[config.mk]
export PLATFORM = asap7
export DESIGN_NAME = jtcps1_tilemap_sched_flat
export DESIGN_NICKNAME = d
export VERILOG_FILES = /design/src/rtl/jtcps1_tilemap_sched_if.sv /design/src/rtl/jtcps1_tilemap_sched.sv /design/src/flat_wrapper.sv
export SDC_FILE = /design/constraint.sdc
export NUM_CORES = 1
export LEC_CHECK = 0
export BUFFER_PORTS_ARGS = -buffer_cell BUFx2_ASAP7_75t_R
export CAP_MARGIN = 20
export CORE_MARGIN = 2.5
export CORE_UTILIZATION = 40
export CORNER = TC
export DETAILED_ROUTE_END_ITERATION = 6
export PLACE_DENSITY = 0.79
export SLEW_MARGIN = 20
export SYNTH_ARGS = -nofsm -noshare
export SYNTH_HDL_FRONTEND = slang
export SYNTH_SLANG_ARGS = --single-unit
[constraint.sdc]
# times in ps, capacitances in fF
create_clock -name clk -period 811 [get_ports clk]
set_clock_uncertainty 20 [all_clocks]
set_input_delay 121.65 -clock clk [delete_from_list [all_inputs] [get_ports clk]]
set_output_delay 121.65 -clock clk [all_outputs]
set_load 10 [all_outputs]
[src/rtl/jtcps1_tilemap_sched_if.sv]
// rtl/jtcps1_tilemap_sched_if.sv - engine and shared-memory bus bundle for the tilemap scheduler
//
// Engine side (packed {e2,e1,e0}):
//   eng_start     scheduler -> engine one-hot start pulse
//   eng_done      engine -> scheduler done level
//   eng_vram_*    per-engine VRAM request (addr/cs) and routed ok
//   eng_rom_*     per-engine GFX ROM request (addr/half/cs) and routed ok
//   eng_buf_*     per-engine line-buffer write (addr/data/wr)
// Shared side:
//   vram_*        single VRAM port (addr/cs out, ok in)
//   rom_*         single GFX ROM port (addr/half/cs out, ok in)
//   buf_*         single line-buffer write port, data tagged with layer id
// master modport belongs to the scheduler, slave to engines/memories.
interface jtcps1_tilemap_sched_if;
    logic [2:0]  eng_start;
    logic [2:0]  eng_done;
    logic [68:0] eng_vram_addr;
    logic [2:0]  eng_vram_cs;
    logic [68:0] eng_rom_addr;
    logic [2:0]  eng_rom_half;
    logic [2:0]  eng_rom_cs;
    logic [26:0] eng_buf_addr;
    logic [26:0] eng_buf_data;
    logic [2:0]  eng_buf_wr;
    logic [2:0]  eng_vram_ok;
    logic [2:0]  eng_rom_ok;
    logic [22:0] vram_addr;
    logic        vram_cs;
    logic        vram_ok;
    logic [22:0] rom_addr;
    logic        rom_half;
    logic        rom_cs;
    logic        rom_ok;
    logic [8:0]  buf_addr;
    logic [10:0] buf_data;
    logic        buf_wr;

    modport master (
        output eng_start, eng_vram_ok, eng_rom_ok,
        output vram_addr, vram_cs, rom_addr, rom_half, rom_cs,
        output buf_addr, buf_data, buf_wr,
        input  eng_done, eng_vram_addr, eng_vram_cs, eng_rom_addr, eng_rom_half,
        input  eng_rom_cs, eng_buf_addr, eng_buf_data, eng_buf_wr,
        input  vram_ok, rom_ok
    );

    modport slave (
        input  eng_start, eng_vram_ok, eng_rom_ok,
        input  vram_addr, vram_cs, rom_addr, rom_half, rom_cs,
        input  buf_addr, buf_data, buf_wr,
        output eng_done, eng_vram_addr, eng_vram_cs, eng_rom_addr, eng_rom_half,
        output eng_rom_cs, eng_buf_addr, eng_buf_data, eng_buf_wr,
        output vram_ok, rom_ok
    );
endinterface

[src/rtl/jtcps1_tilemap_sched.sv]
// rtl/jtcps1_tilemap_sched.sv - per-line sequencer for the three scroll-layer tilemap engines
//
// Ports:
//   clk, rst_n         clock, asynchronous active-low reset
//   i_line_start       one-cycle pulse starting a line
//   i_v, i_layer_en    line number and layer enables, latched on an accepted line_start
//   bus                engine/shared-port bundle (master side)
//   o_v_lat            latched line number
//   o_busy             sequence in progress
//   o_line_done        one-cycle pulse when all layers are handled
//   o_overrun          one-cycle pulse when line_start arrives while not idle
//   o_timeout_flags    sticky per-layer watchdog flags
module jtcps1_tilemap_sched #(
    parameter int TIMEOUT = 1536,
    parameter int CW      = 11
) (
    input  logic                          clk,
    input  logic                          rst_n,
    input  logic                          i_line_start,
    input  logic [8:0]                    i_v,
    input  logic [2:0]                    i_layer_en,
    jtcps1_tilemap_sched_if.master        bus,
    output logic [8:0]                    o_v_lat,
    output logic                          o_busy,
    output logic                          o_line_done,
    output logic                          o_overrun,
    output logic [2:0]                    o_timeout_flags
);
    typedef enum logic [2:0] {
        S_IDLE, S_SEL, S_START, S_ARM, S_WAIT, S_FIN
    } state_t;

    localparam logic [CW-1:0] WD_LAST = CW'(TIMEOUT - 1);

    state_t        r_state;
    state_t        w_next;
    logic [2:0]    r_pending;
    logic [1:0]    r_k;
    logic [1:0]    w_sel_k;
    logic [CW-1:0] r_wdog;
    logic [8:0]    r_v_lat;
    logic [2:0]    r_tflags;
    logic [22:0]   r_vram_addr;
    logic [22:0]   r_rom_addr;
    logic          r_rom_half;
    logic [8:0]    r_buf_addr;
    logic [10:0]   r_buf_data;

    logic          w_active;
    logic          w_done_k;
    logic          w_wd_exp;
    logic [22:0]   w_vaddr [3];
    logic [22:0]   w_raddr [3];
    logic [8:0]    w_baddr [3];
    logic [8:0]    w_bpix  [3];

    always_comb begin
        for (int i = 0; i < 3; i++) begin
            w_vaddr[i] = bus.eng_vram_addr[i*23 +: 23];
            w_raddr[i] = bus.eng_rom_addr[i*23 +: 23];
            w_baddr[i] = bus.eng_buf_addr[i*9 +: 9];
            w_bpix[i]  = bus.eng_buf_data[i*9 +: 9];
        end
    end

    // Lowest-numbered layer still waiting its turn this line.
    always_comb begin
        w_sel_k = 2'd2;
        if (r_pending[0])      w_sel_k = 2'd0;
        else if (r_pending[1]) w_sel_k = 2'd1;
    end

    assign w_active = (r_state == S_START) || (r_state == S_ARM) || (r_state == S_WAIT);
    assign w_done_k = bus.eng_done[r_k];
    assign w_wd_exp = (r_wdog == WD_LAST);

    always_ff @(posedge clk or negedge rst_n) begin
        if (!rst_n) r_state <= S_IDLE;
        else        r_state <= w_next;
    end

    always_comb begin
        w_next = r_state;
        case (r_state)
            S_IDLE:  if (i_line_start) w_next = S_SEL;
            S_SEL:   w_next = (r_pending == 3'b000) ? S_FIN : S_START;
            S_START: w_next = S_ARM;
            S_ARM:   w_next = S_WAIT;
            S_WAIT:  if (w_done_k || w_wd_exp) w_next = S_SEL;
            S_FIN:   w_next = S_IDLE;
            default: w_next = S_IDLE;
        endcase
    end

    always_ff @(posedge clk or negedge rst_n) begin
        if (!rst_n) begin
            r_pending   <= '0;
            r_k         <= '0;
            r_wdog      <= '0;
            r_v_lat     <= '0;
            r_tflags    <= '0;
            r_vram_addr <= '0;
            r_rom_addr  <= '0;
            r_rom_half  <= 1'b0;
            r_buf_addr  <= '0;
            r_buf_data  <= '0;
        end else begin
            case (r_state)
                S_IDLE: begin
                    if (i_line_start) begin
                        r_v_lat   <= i_v;
                        r_pending <= i_layer_en;
                        r_tflags  <= 3'b000;
                    end
                end
                S_SEL:   r_k <= w_sel_k;
                S_START: r_wdog <= '0;
                S_WAIT: begin
                    r_wdog <= r_wdog + CW'(1);
                    if (w_done_k || w_wd_exp) r_pending[r_k] <= 1'b0;
                    // done in the expiry cycle counts as a normal finish
                    if (!w_done_k && w_wd_exp) r_tflags[r_k] <= 1'b1;
                end
                default: ;
            endcase
            // Shared addresses keep the last routed value once the window closes.
            if (w_active) begin
                r_vram_addr <= w_vaddr[r_k];
                r_rom_addr  <= w_raddr[r_k];
                r_rom_half  <= bus.eng_rom_half[r_k];
                r_buf_addr  <= w_baddr[r_k];
                r_buf_data  <= {r_k, w_bpix[r_k]};
            end
        end
    end

    always_comb begin
        o_busy          = (r_state != S_IDLE) && (r_state != S_FIN);
        o_line_done     = (r_state == S_FIN);
        o_overrun       = i_line_start && (r_state != S_IDLE);
        o_v_lat         = r_v_lat;
        o_timeout_flags = r_tflags;
        bus.eng_start   = (r_state == S_START) ? (3'b001 << r_k) : 3'b000;
        // Strobes derive from state only, so reset drops them without a clock.
        bus.vram_cs     = w_active && bus.eng_vram_cs[r_k];
        bus.rom_cs      = w_active && bus.eng_rom_cs[r_k];
        bus.buf_wr      = w_active && bus.eng_buf_wr[r_k];
        bus.vram_addr   = w_active ? w_vaddr[r_k]          : r_vram_addr;
        bus.rom_addr    = w_active ? w_raddr[r_k]          : r_rom_addr;
        bus.rom_half    = w_active ? bus.eng_rom_half[r_k] : r_rom_half;
        bus.buf_addr    = w_active ? w_baddr[r_k]          : r_buf_addr;
        bus.buf_data    = w_active ? {r_k, w_bpix[r_k]}    : r_buf_data;
        bus.eng_vram_ok = (w_active && bus.vram_ok) ? (3'b001 << r_k) : 3'b000;
        bus.eng_rom_ok  = (w_active && bus.rom_ok)  ? (3'b001 << r_k) : 3'b000;
    end
endmodule
[src/flat_wrapper.sv]
// flat-port wrapper written by rule: the top's interface ports become plain ports
module jtcps1_tilemap_sched_flat 
#(
    parameter int TIMEOUT = 1536,
    parameter int CW      = 11
)
  (clk, rst_n, i_line_start, i_v, i_layer_en, o_v_lat, o_busy, o_line_done, o_overrun, o_timeout_flags, bus_eng_start, bus_eng_vram_ok, bus_eng_rom_ok, bus_vram_addr, bus_vram_cs, bus_rom_addr, bus_rom_half, bus_rom_cs, bus_buf_addr, bus_buf_data, bus_buf_wr, bus_eng_done, bus_eng_vram_addr, bus_eng_vram_cs, bus_eng_rom_addr, bus_eng_rom_half, bus_eng_rom_cs, bus_eng_buf_addr, bus_eng_buf_data, bus_eng_buf_wr, bus_vram_ok, bus_rom_ok);
  jtcps1_tilemap_sched_if bus_i ();
  input  logic clk;
  input  logic rst_n;
  input  logic i_line_start;
  input  logic [8:0] i_v;
  input  logic [2:0] i_layer_en;
  output logic [8:0] o_v_lat;
  output logic o_busy;
  output logic o_line_done;
  output logic o_overrun;
  output logic [2:0] o_timeout_flags;
  output wire logic [$bits(bus_i.eng_start)-1:0] bus_eng_start;
  output wire logic [$bits(bus_i.eng_vram_ok)-1:0] bus_eng_vram_ok;
  output wire logic [$bits(bus_i.eng_rom_ok)-1:0] bus_eng_rom_ok;
  output wire logic [$bits(bus_i.vram_addr)-1:0] bus_vram_addr;
  output wire logic [$bits(bus_i.vram_cs)-1:0] bus_vram_cs;
  output wire logic [$bits(bus_i.rom_addr)-1:0] bus_rom_addr;
  output wire logic [$bits(bus_i.rom_half)-1:0] bus_rom_half;
  output wire logic [$bits(bus_i.rom_cs)-1:0] bus_rom_cs;
  output wire logic [$bits(bus_i.buf_addr)-1:0] bus_buf_addr;
  output wire logic [$bits(bus_i.buf_data)-1:0] bus_buf_data;
  output wire logic [$bits(bus_i.buf_wr)-1:0] bus_buf_wr;
  input wire logic [$bits(bus_i.eng_done)-1:0] bus_eng_done;
  input wire logic [$bits(bus_i.eng_vram_addr)-1:0] bus_eng_vram_addr;
  input wire logic [$bits(bus_i.eng_vram_cs)-1:0] bus_eng_vram_cs;
  input wire logic [$bits(bus_i.eng_rom_addr)-1:0] bus_eng_rom_addr;
  input wire logic [$bits(bus_i.eng_rom_half)-1:0] bus_eng_rom_half;
  input wire logic [$bits(bus_i.eng_rom_cs)-1:0] bus_eng_rom_cs;
  input wire logic [$bits(bus_i.eng_buf_addr)-1:0] bus_eng_buf_addr;
  input wire logic [$bits(bus_i.eng_buf_data)-1:0] bus_eng_buf_data;
  input wire logic [$bits(bus_i.eng_buf_wr)-1:0] bus_eng_buf_wr;
  input wire logic [$bits(bus_i.vram_ok)-1:0] bus_vram_ok;
  input wire logic [$bits(bus_i.rom_ok)-1:0] bus_rom_ok;
  assign bus_eng_start = bus_i.eng_start;
  assign bus_eng_vram_ok = bus_i.eng_vram_ok;
  assign bus_eng_rom_ok = bus_i.eng_rom_ok;
  assign bus_vram_addr = bus_i.vram_addr;
  assign bus_vram_cs = bus_i.vram_cs;
  assign bus_rom_addr = bus_i.rom_addr;
  assign bus_rom_half = bus_i.rom_half;
  assign bus_rom_cs = bus_i.rom_cs;
  assign bus_buf_addr = bus_i.buf_addr;
  assign bus_buf_data = bus_i.buf_data;
  assign bus_buf_wr = bus_i.buf_wr;
  assign bus_i.eng_done = bus_eng_done;
  assign bus_i.eng_vram_addr = bus_eng_vram_addr;
  assign bus_i.eng_vram_cs = bus_eng_vram_cs;
  assign bus_i.eng_rom_addr = bus_eng_rom_addr;
  assign bus_i.eng_rom_half = bus_eng_rom_half;
  assign bus_i.eng_rom_cs = bus_eng_rom_cs;
  assign bus_i.eng_buf_addr = bus_eng_buf_addr;
  assign bus_i.eng_buf_data = bus_eng_buf_data;
  assign bus_i.eng_buf_wr = bus_eng_buf_wr;
  assign bus_i.vram_ok = bus_vram_ok;
  assign bus_i.rom_ok = bus_rom_ok;
  jtcps1_tilemap_sched #(.TIMEOUT(TIMEOUT), .CW(CW)) u_core (.clk(clk), .rst_n(rst_n), .i_line_start(i_line_start), .i_v(i_v), .i_layer_en(i_layer_en), .bus(bus_i), .o_v_lat(o_v_lat), .o_busy(o_busy), .o_line_done(o_line_done), .o_overrun(o_overrun), .o_timeout_flags(o_timeout_flags));
endmodule
[asap7_excerpts/config.mk]
# Some lines of asap7/config.mk
# The design's config.mk overrides what is set with ?=.
export DONT_USE_CELLS          = *x1p*_ASAP7* *xp*_ASAP7*
export DONT_USE_CELLS          += SDF* ICG*
export IO_PLACER_H             ?= M4
export IO_PLACER_V             ?= M5
export PLACE_DENSITY ?= 0.60
export MIN_ROUTING_LAYER       ?= M2
export MIN_CLK_ROUTING_LAYER   ?= M4
export MAX_ROUTING_LAYER       ?= M7
[asap7_excerpts/tech.lef]
# Some lines of asap7/lef/asap7_tech_1x_201209.lef
LAYER M2
  TYPE ROUTING ;
  DIRECTION HORIZONTAL ;
  WIDTH 0.018 ;
  PITCH 0.045 0.036 ;
END M2
LAYER M3
  TYPE ROUTING ;
  DIRECTION VERTICAL ;
  PITCH 0.036 ;
  WIDTH 0.018 ;
END M3
LAYER M4
  TYPE ROUTING ;
  DIRECTION HORIZONTAL ;
  PITCH 0.048 ;
  WIDTH 0.024 ;
END M4
LAYER M5
  TYPE ROUTING ;
  DIRECTION VERTICAL ;
  PITCH 0.048 ;
  WIDTH 0.024 ;
END M5
LAYER M6
  TYPE ROUTING ;
  DIRECTION HORIZONTAL ;
  PITCH 0.064 ;
  WIDTH 0.032 ;
END M6
LAYER M7
  TYPE ROUTING ;
  DIRECTION VERTICAL ;
  PITCH 0.064 ;
  WIDTH 0.032 ;
  TYPE ROUTING ;
  DIRECTION VERTICAL ;
END M7
# Some lines of asap7/lef/asap7sc7p5t_28_R_1x_220121a.lef
SITE asap7sc7p5t
  CLASS CORE ;
  SIZE 0.054 BY 0.270 ;
END asap7sc7p5t
[asap7_excerpts/setRC.tcl]
# Some lines of asap7/setRC.tcl
# Resistance in kohm and capacitance in fF, per um of wire. Final timing uses extracted values instead.
set_layer_rc -layer M2 -resistance 4.62311E-02 -capacitance 1.84542E-01
set_layer_rc -layer M3 -resistance 3.63251E-02 -capacitance 1.53955E-01
set_layer_rc -layer M4 -resistance 2.03083E-02 -capacitance 1.89434E-01
set_layer_rc -layer M5 -resistance 1.93005E-02 -capacitance 1.71593E-01
set_layer_rc -layer M6 -resistance 1.18619E-02 -capacitance 1.76146E-01
set_layer_rc -layer M7 -resistance 1.25311E-02 -capacitance 1.47030E-01
set_wire_rc -signal -resistance 3.23151E-02 -capacitance 1.73323E-01
set_wire_rc -clock -resistance 5.13971E-02 -capacitance 1.44549E-01
[asap7_excerpts/cells.lib]
/* Parts of the Liberty data used for synthesis and timing (excerpt, values as in the source). It
   holds, for a selection of cell families, the type with the most instances after synthesis of run
   1. It also covers part of the worst setup path after synthesis of run 1. Delay tables are given
   for some arcs of that path, cut to the rows and columns near its slews and loads. Of an arc's
   conditions, only those that set its delay on the path are kept. Units and nominal conditions, the
   same in each file, are given once. Other cells, attributes and tables are omitted. */
/* asap7/lib/NLDM/asap7sc7p5t_AO_RVT_TT_nldm_211120.lib.gz */
library (asap7sc7p5t_AO_RVT_TT_nldm_211120) {
  delay_model : table_lookup;
  capacitive_load_unit (1,ff);
  leakage_power_unit : "1pW";
  time_unit : "1ps";
  voltage_unit : "1V";
  nom_temperature : 25;
  nom_voltage : 0.7;
  operating_conditions (PVT_0P7V_25C) {
    process : 1;
    temperature : 25;
    voltage : 0.7;
  }
  lu_table_template (delay_template_7x7_x1) {
    variable_1 : input_net_transition;
    variable_2 : total_output_net_capacitance;
  }
  cell (AO21x1_ASAP7_75t_R) {
    area : 0.08748;
    leakage_power () {
      value : 121.333;
    }
    pin (Y) {
      direction : output;
      function : "(A1 * A2) + (B)";
      max_capacitance : 46.08;
      timing () {
        related_pin : "B";
        timing_sense : positive_unate;
        timing_type : combinational;
        when : "(!A1 * A2)";
        cell_fall (delay_template_7x7_x1) {
          index_1 ("20, 40");
          index_2 ("0.72, 1.44, 2.88");
          values ( \
            "24.6174, 27.6486, 32.9208", \
            "28.9417, 32.0751, 37.433" \
          );
        }
      }
    }
    pin (A1) {
      direction : input;
      capacitance : 0.556025;
      rise_capacitance : 0.556025;
      fall_capacitance : 0.547479;
    }
    pin (A2) {
      direction : input;
      capacitance : 0.57002;
      rise_capacitance : 0.57002;
      fall_capacitance : 0.56961;
    }
    pin (B) {
      direction : input;
      capacitance : 0.570737;
      rise_capacitance : 0.56451;
      fall_capacitance : 0.570737;
    }
  }
}
/* asap7/lib/NLDM/asap7sc7p5t_INVBUF_RVT_TT_nldm_220122.lib.gz */
library (asap7sc7p5t_INVBUF_RVT_TT_nldm_211120) {
  lu_table_template (delay_template_7x7_x1) {
    variable_1 : input_net_transition;
    variable_2 : total_output_net_capacitance;
  }
  cell (BUFx2_ASAP7_75t_R) {
    area : 0.0729;
    pin (Y) {
      direction : output;
      function : "A";
      max_capacitance : 92.16;
      timing () {
        related_pin : "A";
        timing_sense : positive_unate;
        timing_type : combinational;
        cell_fall (delay_template_7x7_x1) {
          index_1 ("5, 10, 20, 40");
          index_2 ("1.44, 2.88, 5.76");
          values ( \
            "18.469, 21.5177, 26.7805", \
            "20.1543, 23.2247, 28.4881", \
            "23.8343, 26.8191, 32.0155", \
            "30.2713, 33.4216, 38.7057" \
          );
        }
      }
    }
    pin (A) {
      direction : input;
      capacitance : 0.534279;
      rise_capacitance : 0.534279;
      fall_capacitance : 0.53423;
    }
  }
  cell (INVx1_ASAP7_75t_R) {
    area : 0.04374;
    leakage_power () {
      value : 51.1588;
    }
    pin (Y) {
      direction : output;
      function : "!A";
      max_capacitance : 46.08;
    }
    pin (A) {
      direction : input;
      capacitance : 0.619928;
      rise_capacitance : 0.619928;
      fall_capacitance : 0.619647;
    }
  }
}
/* asap7/lib/NLDM/asap7sc7p5t_OA_RVT_TT_nldm_211120.lib.gz */
library (asap7sc7p5t_OA_RVT_TT_nldm_211120) {
  cell (OA21x2_ASAP7_75t_R) {
    area : 0.10206;
    leakage_power () {
      value : 177.822;
    }
    pin (Y) {
      direction : output;
      function : "(A1 * B) + (A2 * B)";
      max_capacitance : 92.16;
    }
    pin (A1) {
      direction : input;
      capacitance : 0.554684;
      rise_capacitance : 0.547145;
      fall_capacitance : 0.554684;
    }
    pin (A2) {
      direction : input;
      capacitance : 0.584891;
      rise_capacitance : 0.583924;
      fall_capacitance : 0.584891;
    }
    pin (B) {
      direction : input;
      capacitance : 0.572654;
      rise_capacitance : 0.572654;
      fall_capacitance : 0.565111;
    }
  }
}
/* asap7/lib/NLDM/asap7sc7p5t_SEQ_RVT_TT_nldm_220123.lib */
library (asap7sc7p5t_SEQ_RVT_TT_nldm_220123) {
  lu_table_template (delay_template_7x7) {
    variable_1 : input_net_transition;
    variable_2 : total_output_net_capacitance;
  }
  cell (DFFASRHQNx1_ASAP7_75t_R) {
    area : 0.37908;
    leakage_power () {
      value : 288.555;
    }
    pin (QN) {
      direction : output;
      function : "IQN";
      max_capacitance : 46.08;
      timing () {
        related_pin : "CLK";
        timing_sense : non_unate;
        timing_type : rising_edge;
        cell_fall (delay_template_7x7) {
          index_1 ("5, 10, 20");
          index_2 ("1.44, 2.88, 5.76");
          values ( \
            "58.133, 67.2161, 80.6453", \
            "59.8579, 68.9454, 82.3745", \
            "63.2169, 72.3062, 85.7377" \
          );
        }
      }
    }
    pin (CLK) {
      direction : input;
      capacitance : 0.462899;
      rise_capacitance : 0.462899;
      fall_capacitance : 0.461096;
    }
    pin (D) {
      direction : input;
      capacitance : 0.561679;
      rise_capacitance : 0.561679;
      fall_capacitance : 0.558755;
    }
    pin (RESETN) {
      direction : input;
      capacitance : 0.73979;
      rise_capacitance : 0.73979;
      fall_capacitance : 0.737324;
    }
    pin (SETN) {
      direction : input;
      capacitance : 1.07945;
      rise_capacitance : 1.07724;
      fall_capacitance : 1.07945;
    }
    ff (IQN,IQNN) {
      clear : "!SETN";
      clocked_on : "CLK";
      next_state : "!D";
      preset : "!RESETN";
    }
  }
}
/* asap7/lib/NLDM/asap7sc7p5t_SIMPLE_RVT_TT_nldm_211120.lib.gz */
library (asap7sc7p5t_SIMPLE_RVT_TT_nldm_211120) {
  lu_table_template (delay_template_7x7_x1) {
    variable_1 : input_net_transition;
    variable_2 : total_output_net_capacitance;
  }
  cell (NAND2x1_ASAP7_75t_R) {
    area : 0.08748;
    pin (Y) {
      direction : output;
      function : "(!A) + (!B)";
      max_capacitance : 46.08;
      timing () {
        related_pin : "A";
        timing_sense : negative_unate;
        timing_type : combinational;
        cell_rise (delay_template_7x7_x1) {
          index_1 ("40, 80, 160");
          index_2 ("2.88, 5.76, 11.52");
          values ( \
            "32.1452, 43.7216, 66.2966", \
            "43.9521, 58.3469, 81.6269", \
            "60.5689, 80.4883, 110.823" \
          );
        }
      }
    }
    pin (A) {
      direction : input;
      capacitance : 0.990183;
      rise_capacitance : 0.990183;
      fall_capacitance : 0.953971;
    }
    pin (B) {
      direction : input;
      capacitance : 0.990331;
      rise_capacitance : 0.988843;
      fall_capacitance : 0.990331;
    }
  }
  cell (NOR2x1_ASAP7_75t_R) {
    area : 0.08748;
    pin (Y) {
      direction : output;
      function : "(!A * !B)";
      max_capacitance : 46.08;
      timing () {
        related_pin : "B";
        timing_sense : negative_unate;
        timing_type : combinational;
        cell_fall (delay_template_7x7_x1) {
          index_1 ("20, 40, 80");
          index_2 ("2.88, 5.76, 11.52");
          values ( \
            "19.867, 29.299, 48.0189", \
            "26.2043, 36.3938, 55.0684", \
            "35.1044, 48.7026, 69.7167" \
          );
        }
      }
    }
    pin (A) {
      direction : input;
      capacitance : 1.00136;
      rise_capacitance : 0.963743;
      fall_capacitance : 1.00136;
    }
    pin (B) {
      direction : input;
      capacitance : 1.01718;
      rise_capacitance : 1.01718;
      fall_capacitance : 1.01471;
    }
  }
}
# Word-level counts from Yosys, hierarchy flattened
# Index checks and enable logic that the tools add are counted.
[word_totals] regBits=98 latch_bits=0 ram_bits=0 romBits=0 input_bits=224 out_inout_bits=94 word_cells=97 mem_count=0
[op_classes] add_sub_neg=1 mul=0 div_mod_pow=0 order_cmp=3 n_eq_ne=10 n_shift=1 n_mux=45 bitwise=4 n_reduce_logical=22
[ops] op="two-way mux 23 bit" count=6
[ops] op="binary-select mux 23 bit (select 2 bit)" count=2
[ops] op="two-way mux 9 bit" count=5
[ops] op="binary-select mux 9 bit (select 2 bit)" count=2
[ops] op="two-way mux 3 bit" count=10
[ops] op="one-hot mux 11 bit (2 select lines)" count=1
[ops] op="one-hot mux 3 bit (5 select lines)" count=1
[ops] op="one-hot mux 3 bit (2 select lines)" count=2
[ops] op="adder 11 x 1 -> 11 bit, second input constant" count=1
[ops] op="equality test 11 bit, second input constant" count=1
[ops] op="two-way mux 11 bit" count=1
[ops] op="binary-select mux 1 bit (select 2 bit)" count=5
[ops] op="logical AND 1 bit" count=9
[ops] op="two-way mux 1 bit" count=7
[ops] op="equality test 3 x 2 -> 1 bit, second input constant" count=2
[ops] op="equality test 3 bit, second input constant" count=2
[ops] op="zero test 3 bit" count=2
[ops] op="!= test 2 bit, second input constant" count=3
[ops] op="AND reduction 3 bit" count=2
[ops] op="two-way mux 2 bit" count=2
[ops] op="AND reduction 2 bit" count=2
[ops] op="nonzero test 2 bit" count=2
[ops] op="AND 3 bit" count=1
[ops] op="equality test 3 x 1 -> 1 bit, second input constant" count=1
[ops] op="12 further kinds" count=14

# Longest topological paths before layout
# Gate-level depths: netlist of run 1.
[depth] ltp_word=8 mapped_depth=8 depth_no_buf=5

# Worst setup path before layout of run 1
# OpenSTA, ideal clock, no wires.
[synth_path] path_type="register to output" from="register u_core.r_state[1]" to="output port bus_eng_vram_ok[1]" arrival_time_ps=281.1 required_time_ps=669.4 slack_ps=388.3 stages_incl_launch_ff=7 path_buffers=2 path_cell_list="DFFASRHQNx1 > NAND2x1 > NOR2x1 > AO21x1 > BUFx2 > BUFx2 > AND3x1"
[synth_via] elab_chain_cells=5 elab_cells_between_ends=7 cone_classes="eq/ne: 3; mux: 1; reduce/logical: 3"
[synth_rtl] element="from (decl)" line_no="jtcps1_tilemap_sched.sv:35" text="state_t r_state;"
[synth_rtl] element="from (signal assigned)" line_no="jtcps1_tilemap_sched.sv:79" text="else r_state <= w_next;"
[synth_rtl] element="equality test 3 x 2 -> 1 bit" line_no="jtcps1_tilemap_sched.sv:73" text="assign w_active = (r_state == S_START) || (r_state == S_ARM) || (r_state == S_WAIT);"
[synth_rtl] element="logical OR 1 bit" line_no="jtcps1_tilemap_sched.sv:73"
[synth_rtl] element="logical OR 1 bit *" line_no="jtcps1_tilemap_sched.sv:73"
[synth_rtl] element="logical AND 1 bit *" line_no="jtcps1_tilemap_sched.sv:153" text="bus.eng_vram_ok = (w_active && bus.vram_ok) ? (3'b001 << r_k) : 3'b000;"
[synth_rtl] element="two-way mux 3 bit *" line_no="jtcps1_tilemap_sched.sv:153"
[synth_rtl] element="to (decl)" line_no="flat_wrapper.sv:20" text="output wire logic [$bits(bus_i.eng_vram_ok)-1:0] bus_eng_vram_ok;"
# Mark *: on every way between the ends. The rest lies on a longest branch, timed or not.

# Worst setup path after layout of run 1
[layout_path] from="register u_core.r_state[1]" to="output port bus_rom_addr[18]"
[layout_via] elab_chain_cells=4 elab_cells_between_ends=6 cone_classes="eq/ne: 3; mux: 1; reduce/logical: 2"
[layout_rtl] element="equality test 3 x 2 -> 1 bit" line_no="jtcps1_tilemap_sched.sv:73"
[layout_rtl] element="logical OR 1 bit" line_no="jtcps1_tilemap_sched.sv:73"
[layout_rtl] element="logical OR 1 bit *" line_no="jtcps1_tilemap_sched.sv:73"
[layout_rtl] element="two-way mux 23 bit *" line_no="jtcps1_tilemap_sched.sv:149" text="bus.rom_addr = w_active ? w_raddr[r_k] : r_rom_addr;"
[layout_rtl] element="to (decl)" line_no="flat_wrapper.sv:24" text="output wire logic [$bits(bus_i.rom_addr)-1:0] bus_rom_addr;"
# Marks and branches as above.

# The excerpt's cells in the synthesized netlist of run 1
[synth_cell_usage] cell="DFFASRHQNx1" count=98 area_um2=37.150
[synth_cell_usage] cell="AO21x1" count=94 area_um2=8.223
[synth_cell_usage] cell="INVx1" count=89 area_um2=3.893
[synth_cell_usage] cell="OA21x2" count=82 area_um2=8.369
[synth_cell_usage] cell="BUFx2" count=49 area_um2=3.572
[synth_cell_usage] cell="NOR2x1" count=11 area_um2=0.962
[synth_cell_usage] cell="NAND2x1" count=10 area_um2=0.875
[synth_cell_usage] cell="other types (19)" count=213 area_um2=23.897
[synth_cell_usage] cell="total" count=646 area_um2=86.941

# Worst setup path after synthesis of run 1, arc by arc
# OpenSTA, ideal clock, no wires.
[synth_path_start] path_type="register to output" launch_clk_at_ps=0.0
[synth_arcs] cell="DFFASRHQNx1" pins="CLK to QN" edge_in_out="rise to fall" input_slew_ps=0.0 fanout=6 load_fF=3.73 arc_delay_ps=69.5
[synth_arcs] cell="NAND2x1" pins="A to Y" edge_in_out="fall to rise" input_slew_ps=43.6 fanout=7 load_fF=4.43 arc_delay_ps=39.6
[synth_arcs] cell="NOR2x1" pins="B to Y" edge_in_out="rise to fall" input_slew_ps=50.6 fanout=6 load_fF=3.76 arc_delay_ps=32.0
[synth_arcs] cell="AO21x1" pins="B to Y" edge_in_out="fall to fall" input_slew_ps=36.2 fanout=1 load_fF=0.53 arc_delay_ps=27.3
[synth_arcs] cell="BUFx2" pins="A to Y" edge_in_out="fall to fall" input_slew_ps=9.3 fanout=10 load_fF=5.39 arc_delay_ps=27.6
[synth_arcs] cell="BUFx2" pins="A to Y" edge_in_out="fall to fall" input_slew_ps=22.4 fanout=10 load_fF=5.72 arc_delay_ps=32.7
[synth_arcs] cell="AND3x1" pins="C to Y" edge_in_out="fall to fall" input_slew_ps=23.7 fanout=1 load_fF=10.00 arc_delay_ps=52.5
[synth_path_end] arrival_time_ps=281.1 required_time_ps=669.4 slack_ps=388.3

==> reports/qor.txt, run 1 <==
Synth Instances = 646
Critical path cell sequence = NAND2x1 > NOR2x1 > AO21x2 > BUFx3 > OA21x2 > BUFx2
RSZ-0062 raised after global routing = false
Setup violators final = 0
Die Y = 19.7 µm
Critical path's slowest cell = AO21x2
TNS Setup = 0 ps
Wl on M2 = 898 µm
Sequential power share = 20.6%
P_leak = 80.1 nW
Worst-Margin Slew = 246 ps
Leading area contributor after synthesis = DFFASRHQNx1
Die X-Extent = 19.7 µm
PwrDens = 11300 nW/µm²
M3 WL = 1180 µm
Vias in the first global route = 7351
# rows = 53
Tmin final = 646 ps
Setup Fix Bufs, Post-CTS = 0
CTS Hold Buffers Added = 0
Worst r2r dst = u_core.r_pending[2]
GR Util All Layers = 9.08%
H-tree depth = 3
Area contributors post-synth = DFFASRHQNx1, AO221x1, OA21x2
WL per Instance = 2.69 µm
Status = finished, final reports clean
Routed WL = 3060 µm
Worst-skew pair later-pin latency = 68 ps
Critical path arrival = 504 ps
CTS sink cnt = 98
Final ANT Viol Nets = 0
Via/cell ratio = 7.05
Die area = 390 µm²
Crit path launch type = flop
Post-synth cell types = 26
Syn Std Cell Area = 86.9 µm²
R2R Setup Slk = 348 ps
Crit end category = output port
Total global routing overflow = 0
N_diodes = 0
CTS tree = built
Final Slew Violations = 0
Global-route wire length before repair = 4390 µm
Final Hold Vio Count = 0
Pre-antenna DRT Iters = 4
Main flop type after synthesis = DFFASRHQNx1
Area delta synth->final = 33.9%
Post-synthesis sequential area ratio = 42.7%
Max incr delay on CP = 92 ps
CTS root buf = BUFx4
CP Max Fanout = 47
Port bufs = 317
Clk pwr share = 6.2%
Nets@finish = 1249
Internal power = 0.000591 W
GPL Wtd Cong = 0.575
Path type of the worst setup path = flop to output port
HPWL after detailed placement = 2410 µm
Initial DRC count = 259
Drc violations = 0
Worst-path clk slew = 33 ps
Post_cts resized = 0
FMAX = 1550 MHz
Initial Utilization = 41.4%
Tot Pwr = 0.00132 W
Largest net degree at the start of global routing = 78
Reg2Reg Depth = 4
Final Cycle Share = 79.6%
YS warnings = 1
Layout cell share with drive strength beyond 1 = 49.5%
Reg2reg start = u_core.r_k[1]
Yosys reg bits = 98
Vias = 8008
Maximum VDD drop = 3.12 mV
Cts bufs inserted = 9
Most frequent cells after synthesis = DFFASRHQNx1, AO21x1, INVx1, OA21x2, AND2x2
IO Count = 318
Kind of cell adding the most delay to the critical path = compound AO/OA/AOI/OAI gates
Area share of the largest cell type after synthesis = 42.7%
Synth async-reset ratio = 100%
Clock Path Buffers = 2
Final core occ = 55.4%
Worst slew margin = 23.1%
Critical path required time = 669 ps
Syn_area_per_cell = 0.135 µm²
Core area = 210 µm²
Worst Hold Class = input pin to async pin
M4 routed WL = 493 µm
Switching share of total power = 55.3%
Worst path bufs/invs = 2
Max Cap Violations = 0
Gate power share = 73.2%
Sw Pwr = 0.000730 W
Most frequent cell after synthesis = DFFASRHQNx1
==> stage by stage <==
stage	hold WS (ps)	setup WS (ps)	cells	area [µm²]
floorplan	36.4	388	743	91.2
global route	27.0	141	1136	116
global placement	38.0	249	1116	114
detailed placement	39.3	248	1116	114
CTS	30.4	165	1132	115
finish	29.1	165	1136	116
==> metal layers <==
metal / global-route usage (%) / share of wire (%) / up-vias
M1: - / - / 2910
M2: 16.7 / 29 / 4113
M3: 14.7 / 38 / 711
M4: 6.11 / 16 / 274
M5: 8.23 / 16 / 0
M6: 0 / 0 / 0
M7: 0 / 0 / -
==> sequential cells by signal (all words and copies together) (netlist names) <==
name,cells
u_core.o_timeout_flags,3
u_core.o_v_lat,9
u_core.r_buf_addr,9
u_core.r_buf_data,11
u_core.r_k,2
u_core.r_pending,3
u_core.r_rom_addr,23
u_core.r_rom_half,1
u_core.r_state,3
u_core.r_vram_addr,23
u_core.r_wdog,11
==> power by group through the flow <==
stage	clock, W	sequential, W	combinational (W)
2_1_floorplan	0	0.000269	0.000797
3_3_place_gp	0	0.000276	0.000961
3_5_place_dp	0	0.000278	0.000963
4_1_cts	0.0000829	0.000273	0.000966
5_1_grt	0.0000864	0.000276	0.00100
6_report	0.0000816	0.000273	0.000967
==> kinds of logic after synthesis <==
group           count (synthesis)  synth area share [%]
simple gates                  131                  13.4
other cells                     1                0.0503
flops                          98                  42.7
compound gates                271                  34.4
buf+inv                       145                  9.46
==> worst max-delay path by stage <==
stage | cells past startpoint | slack (ps) | start | endpoint
6_report | 6 | 165 | u_core.r_state[1] | bus_rom_addr[18]
3_5_place_dp | 6 | 248 | u_core.r_state[1] | bus_buf_data[2]
3_3_place_gp | 6 | 249 | u_core.r_state[1] | bus_vram_addr[3]
5_1_grt | 6 | 141 | u_core.r_state[1] | bus_rom_addr[18]
4_1_cts | 6 | 165 | u_core.r_state[1] | bus_rom_addr[18]
2_1_floorplan | 6 | 388 | u_core.r_state[1] | bus_eng_vram_ok[1]
==> final cells by class <==
cell class	count	area, µm²
repair buffers	326	24.7
clock buffers	12	1.27
clock inverters	4	0.423
well taps	106	3.09
multi-input cells	402	41.5
fillers	1160	93.7
flip-flops and latches	98	37.1
inverters	90	3.97
tie cells	98	4.29
==> placed cells by master, fill, tap and decap left out, drive strengths merged <==
master / synthesis / layout
BUF: 55 / 338
DFFASRHQN: 98 / 98
TIEHI: 1 / 98
AO21: 94 / 94
INV: 90 / 94
OA21: 82 / 82
AND2: 77 / 77
AO221: 65 / 65
AND3: 12 / 12
NOR2: 11 / 11
NAND2: 10 / 10
OAI21: 10 / 10
AOI21: 9 / 9
OR4: 9 / 9
OR3: 7 / 7
AO22: 4 / 4
OR2: 3 / 3
AOI211: 3 / 3
AND4: 2 / 2
OA211: 2 / 2
AOI221: 1 / 1
AO32: 1 / 1
(Power assumes the default switching activity.)
==> run 2: changes to the inputs <==
--- a/config.mk
+++ b/config.mk
@@ -11,7 +11,7 @@
 export CORE_UTILIZATION = 40
 export CORNER = TC
 export DETAILED_ROUTE_END_ITERATION = 6
-export PLACE_DENSITY = 0.79
+export PLACE_DENSITY = 0.82
 export SLEW_MARGIN = 20
 export SYNTH_ARGS = -nofsm -noshare
 export SYNTH_HDL_FRONTEND = slang
==> constraint.sdc (replaced) <==
# times in ps, capacitances in fF
create_clock -name clk -period 525 [get_ports clk]
set_clock_uncertainty 20 [all_clocks]
set_input_delay 78.75 -clock clk [delete_from_list [all_inputs] [get_ports clk]]
set_output_delay 78.75 -clock clk [all_outputs]
set_load 10 [all_outputs]
==> run 2 against run 1 <==
- sequential power grew 53%
- final cell count grew 0.26%
- flip-flop and latch count did not move
- global-route usage decreased by 0.14 points
- combinational power grew 55%
- sequential share of layout area is essentially flat
- die area unchanged
- critical path depth is the same
- non-clock buffer count rose by 3
- first-iteration DRC count rose by 22%
- largest power group unchanged
==> reports/qor.txt, run 2 (same netlist as run 1, synthesis figures left out) <==
Max incr delay on CP = 81 ps
Critical path arrival = 407 ps
Total global routing overflow = 0
WL per Instance = 2.66 µm
Critical path required time = 426 ps
Final ANT Viol Nets = 0
HPWL after detailed placement = 2440 µm
Vias in the first global route = 7312
Final non-filler cell total = 1139
Reg2Reg Depth = 5
CTS sink cnt = 98
Maximum VDD drop = 4.99 mV
GR Util All Layers = 8.94%
Final Slew Violations = 0
Crit path launch type = flop
Kind of cell adding the most delay to the critical path = compound AO/OA/AOI/OAI gates
Worst path bufs/invs = 2
Drc violations = 0
Core area = 210 µm²
Most common cell after layout, fill and taps aside = BUFx2
Hold_ws = 6.24 ps
Worst Hold Class = input pin to async pin
Critical path's slowest cell = DFFASRHQNx1
Crit end category = output port
FMAX = 1980 MHz
H-tree depth = 3
Clk pwr share = 6.2%
Initial DRC count = 317
CTS root buf = BUFx4
Setup violators final = 0
PwrDens = 17600 nW/µm²
CP Max Fanout = 40
GPL Wtd Cong = 0.579
Pre-antenna DRT Iters = 4
Initial Utilization = 41.4%
P_leak = 80.0 nW
Placed Area = 114 µm²
Worst-skew pair later-pin latency = 65 ps
CTS tree = built
Sw Pwr = 0.00112 W
Die X-Extent = 19.7 µm
Reg2reg start = u_core.r_wdog[0]
Gate power share = 73.3%
Die Y = 19.7 µm
Path type of the worst setup path = flop to output port
Sequential power share = 20.5%
Final Cycle Share = 96.3%
Routed WL = 3040 µm
Largest net degree at the start of global routing = 78
Post-Place Cells = 1122
Area delta synth->final = 33.8%
Global-route wire length before repair = 4310 µm
Vias = 8029
Layout cell share with drive strength beyond 1 = 49.7%
Status = finished, final reports clean
Cts bufs inserted = 9
Final core occ = 55.4%
Clock Path Buffers = 2
Switching share of total power = 55.0%
Top flop regs = u_core.r_rom_addr (23), u_core.r_vram_addr (23)
Via/cell ratio = 7.05
R2R Setup Slk = 144 ps
Worst-path clk slew = 29 ps
Max Cap Violations = 0
Nets@finish = 1252
Die area = 390 µm²
Final Hold Vio Count = 0
Port bufs = 317
Internal power = 0.000919 W
N_diodes = 0
Worst slew margin = 28.6%
RSZ-0062 raised after global routing = false
TNS Setup = 0 ps
Commonest non-fill, non-tap cells in the layout = BUFx2, DFFASRHQNx1, TIEHIx1
Worst r2r dst = u_core.o_timeout_flags[1]
# rows = 53
Finished Cell Area = 116 µm²
IO Count = 318
Critical path cell sequence = NAND2x1 > NOR2x1 > AO21x2 > BUFx6f > OA21x2 > BUFx2
Worst-Margin Slew = 229 ps
Tmin final = 506 ps
[run 2: worst reg2reg max path, stage by stage, from the launching register on]
cell and delay [ps]:
DFFASRHQNx1 89, OR4x1 71, OR3x2 49, OR4x1 68, OR4x1 50, AOI21x1 14
[run 2: power by group through the flow]
stage | clock (W) | sequential [W] | combinational [W]
after floorplan | 0 | 0.000415 | 0.00123
after global placement | 0 | 0.000423 | 0.00150
after detailed placement | 0 | 0.000426 | 0.00150
after CTS | 0.000128 | 0.000419 | 0.00151
after global routing | 0.000134 | 0.000424 | 0.00155
final | 0.000126 | 0.000419 | 0.00150
[run 2: worst max path at each step]
stage | from | to | slack (ps) | cells past startpoint
2_1_floorplan | u_core.r_state[1] | bus_eng_vram_ok[1] | 145 | 6
3_3_place_gp | u_core.r_state[1] | bus_vram_addr[14] | 65 | 7
3_5_place_dp | u_core.r_state[1] | bus_vram_addr[14] | 63 | 7
4_1_cts | u_core.r_state[1] | bus_buf_addr[3] | 13 | 7
5_1_grt | u_core.r_state[1] | bus_rom_addr[15] | 4 | 6
6_report | u_core.r_state[1] | bus_vram_addr[3] | 19 | 6
[run 2: repair_timing]
| item | 4_1_cts | 5_1_grt |
|---|---|---|
| setup buffers | 1 | 0 |
| hold endpoints to repair | 0 | 0 |
| pin swaps | 0 | 0 |
| setup endpoints to repair | 48 | 27 |
| hold buffers | 0 | 0 |
| gates resized for setup | 0 | 1 |
[run 2: area by class of cell]
cell class,instances,area (µm²)
Timing Repair Buffer,329,24.5
Sequential cell,98,37.1
Clock buffer,13,1.44
Inverter,90,3.97
Tap cell,106,3.09
Fill cell,1164,93.8
Multi-Input combinational cell,402,41.6
Clock inverter,3,0.262
Tie cell,98,4.29
[run 2: through the flow]
step | power, W | worst slack, ps
2_1_floorplan | 0.00165 | 145
3_3_place_gp | 0.00192 | 64.8
3_5_place_dp | 0.00193 | 62.8
4_1_cts | 0.00205 | 13.0
5_1_grt | 0.00211 | 4.38
6_report | 0.00204 | 19.2
[run 2: metal layers]
layer | GRT usage, % | vias up | wire, µm
M3 | 14.9 | 734 | 1210
M6 | 0 | 0 | 0
M2 | 16.9 | 4130 | 897
M5 | 8.14 | 0 | 476
M1 | - | 2916 | -
M7 | 0 | - | 0
M4 | 4.92 | 249 | 453
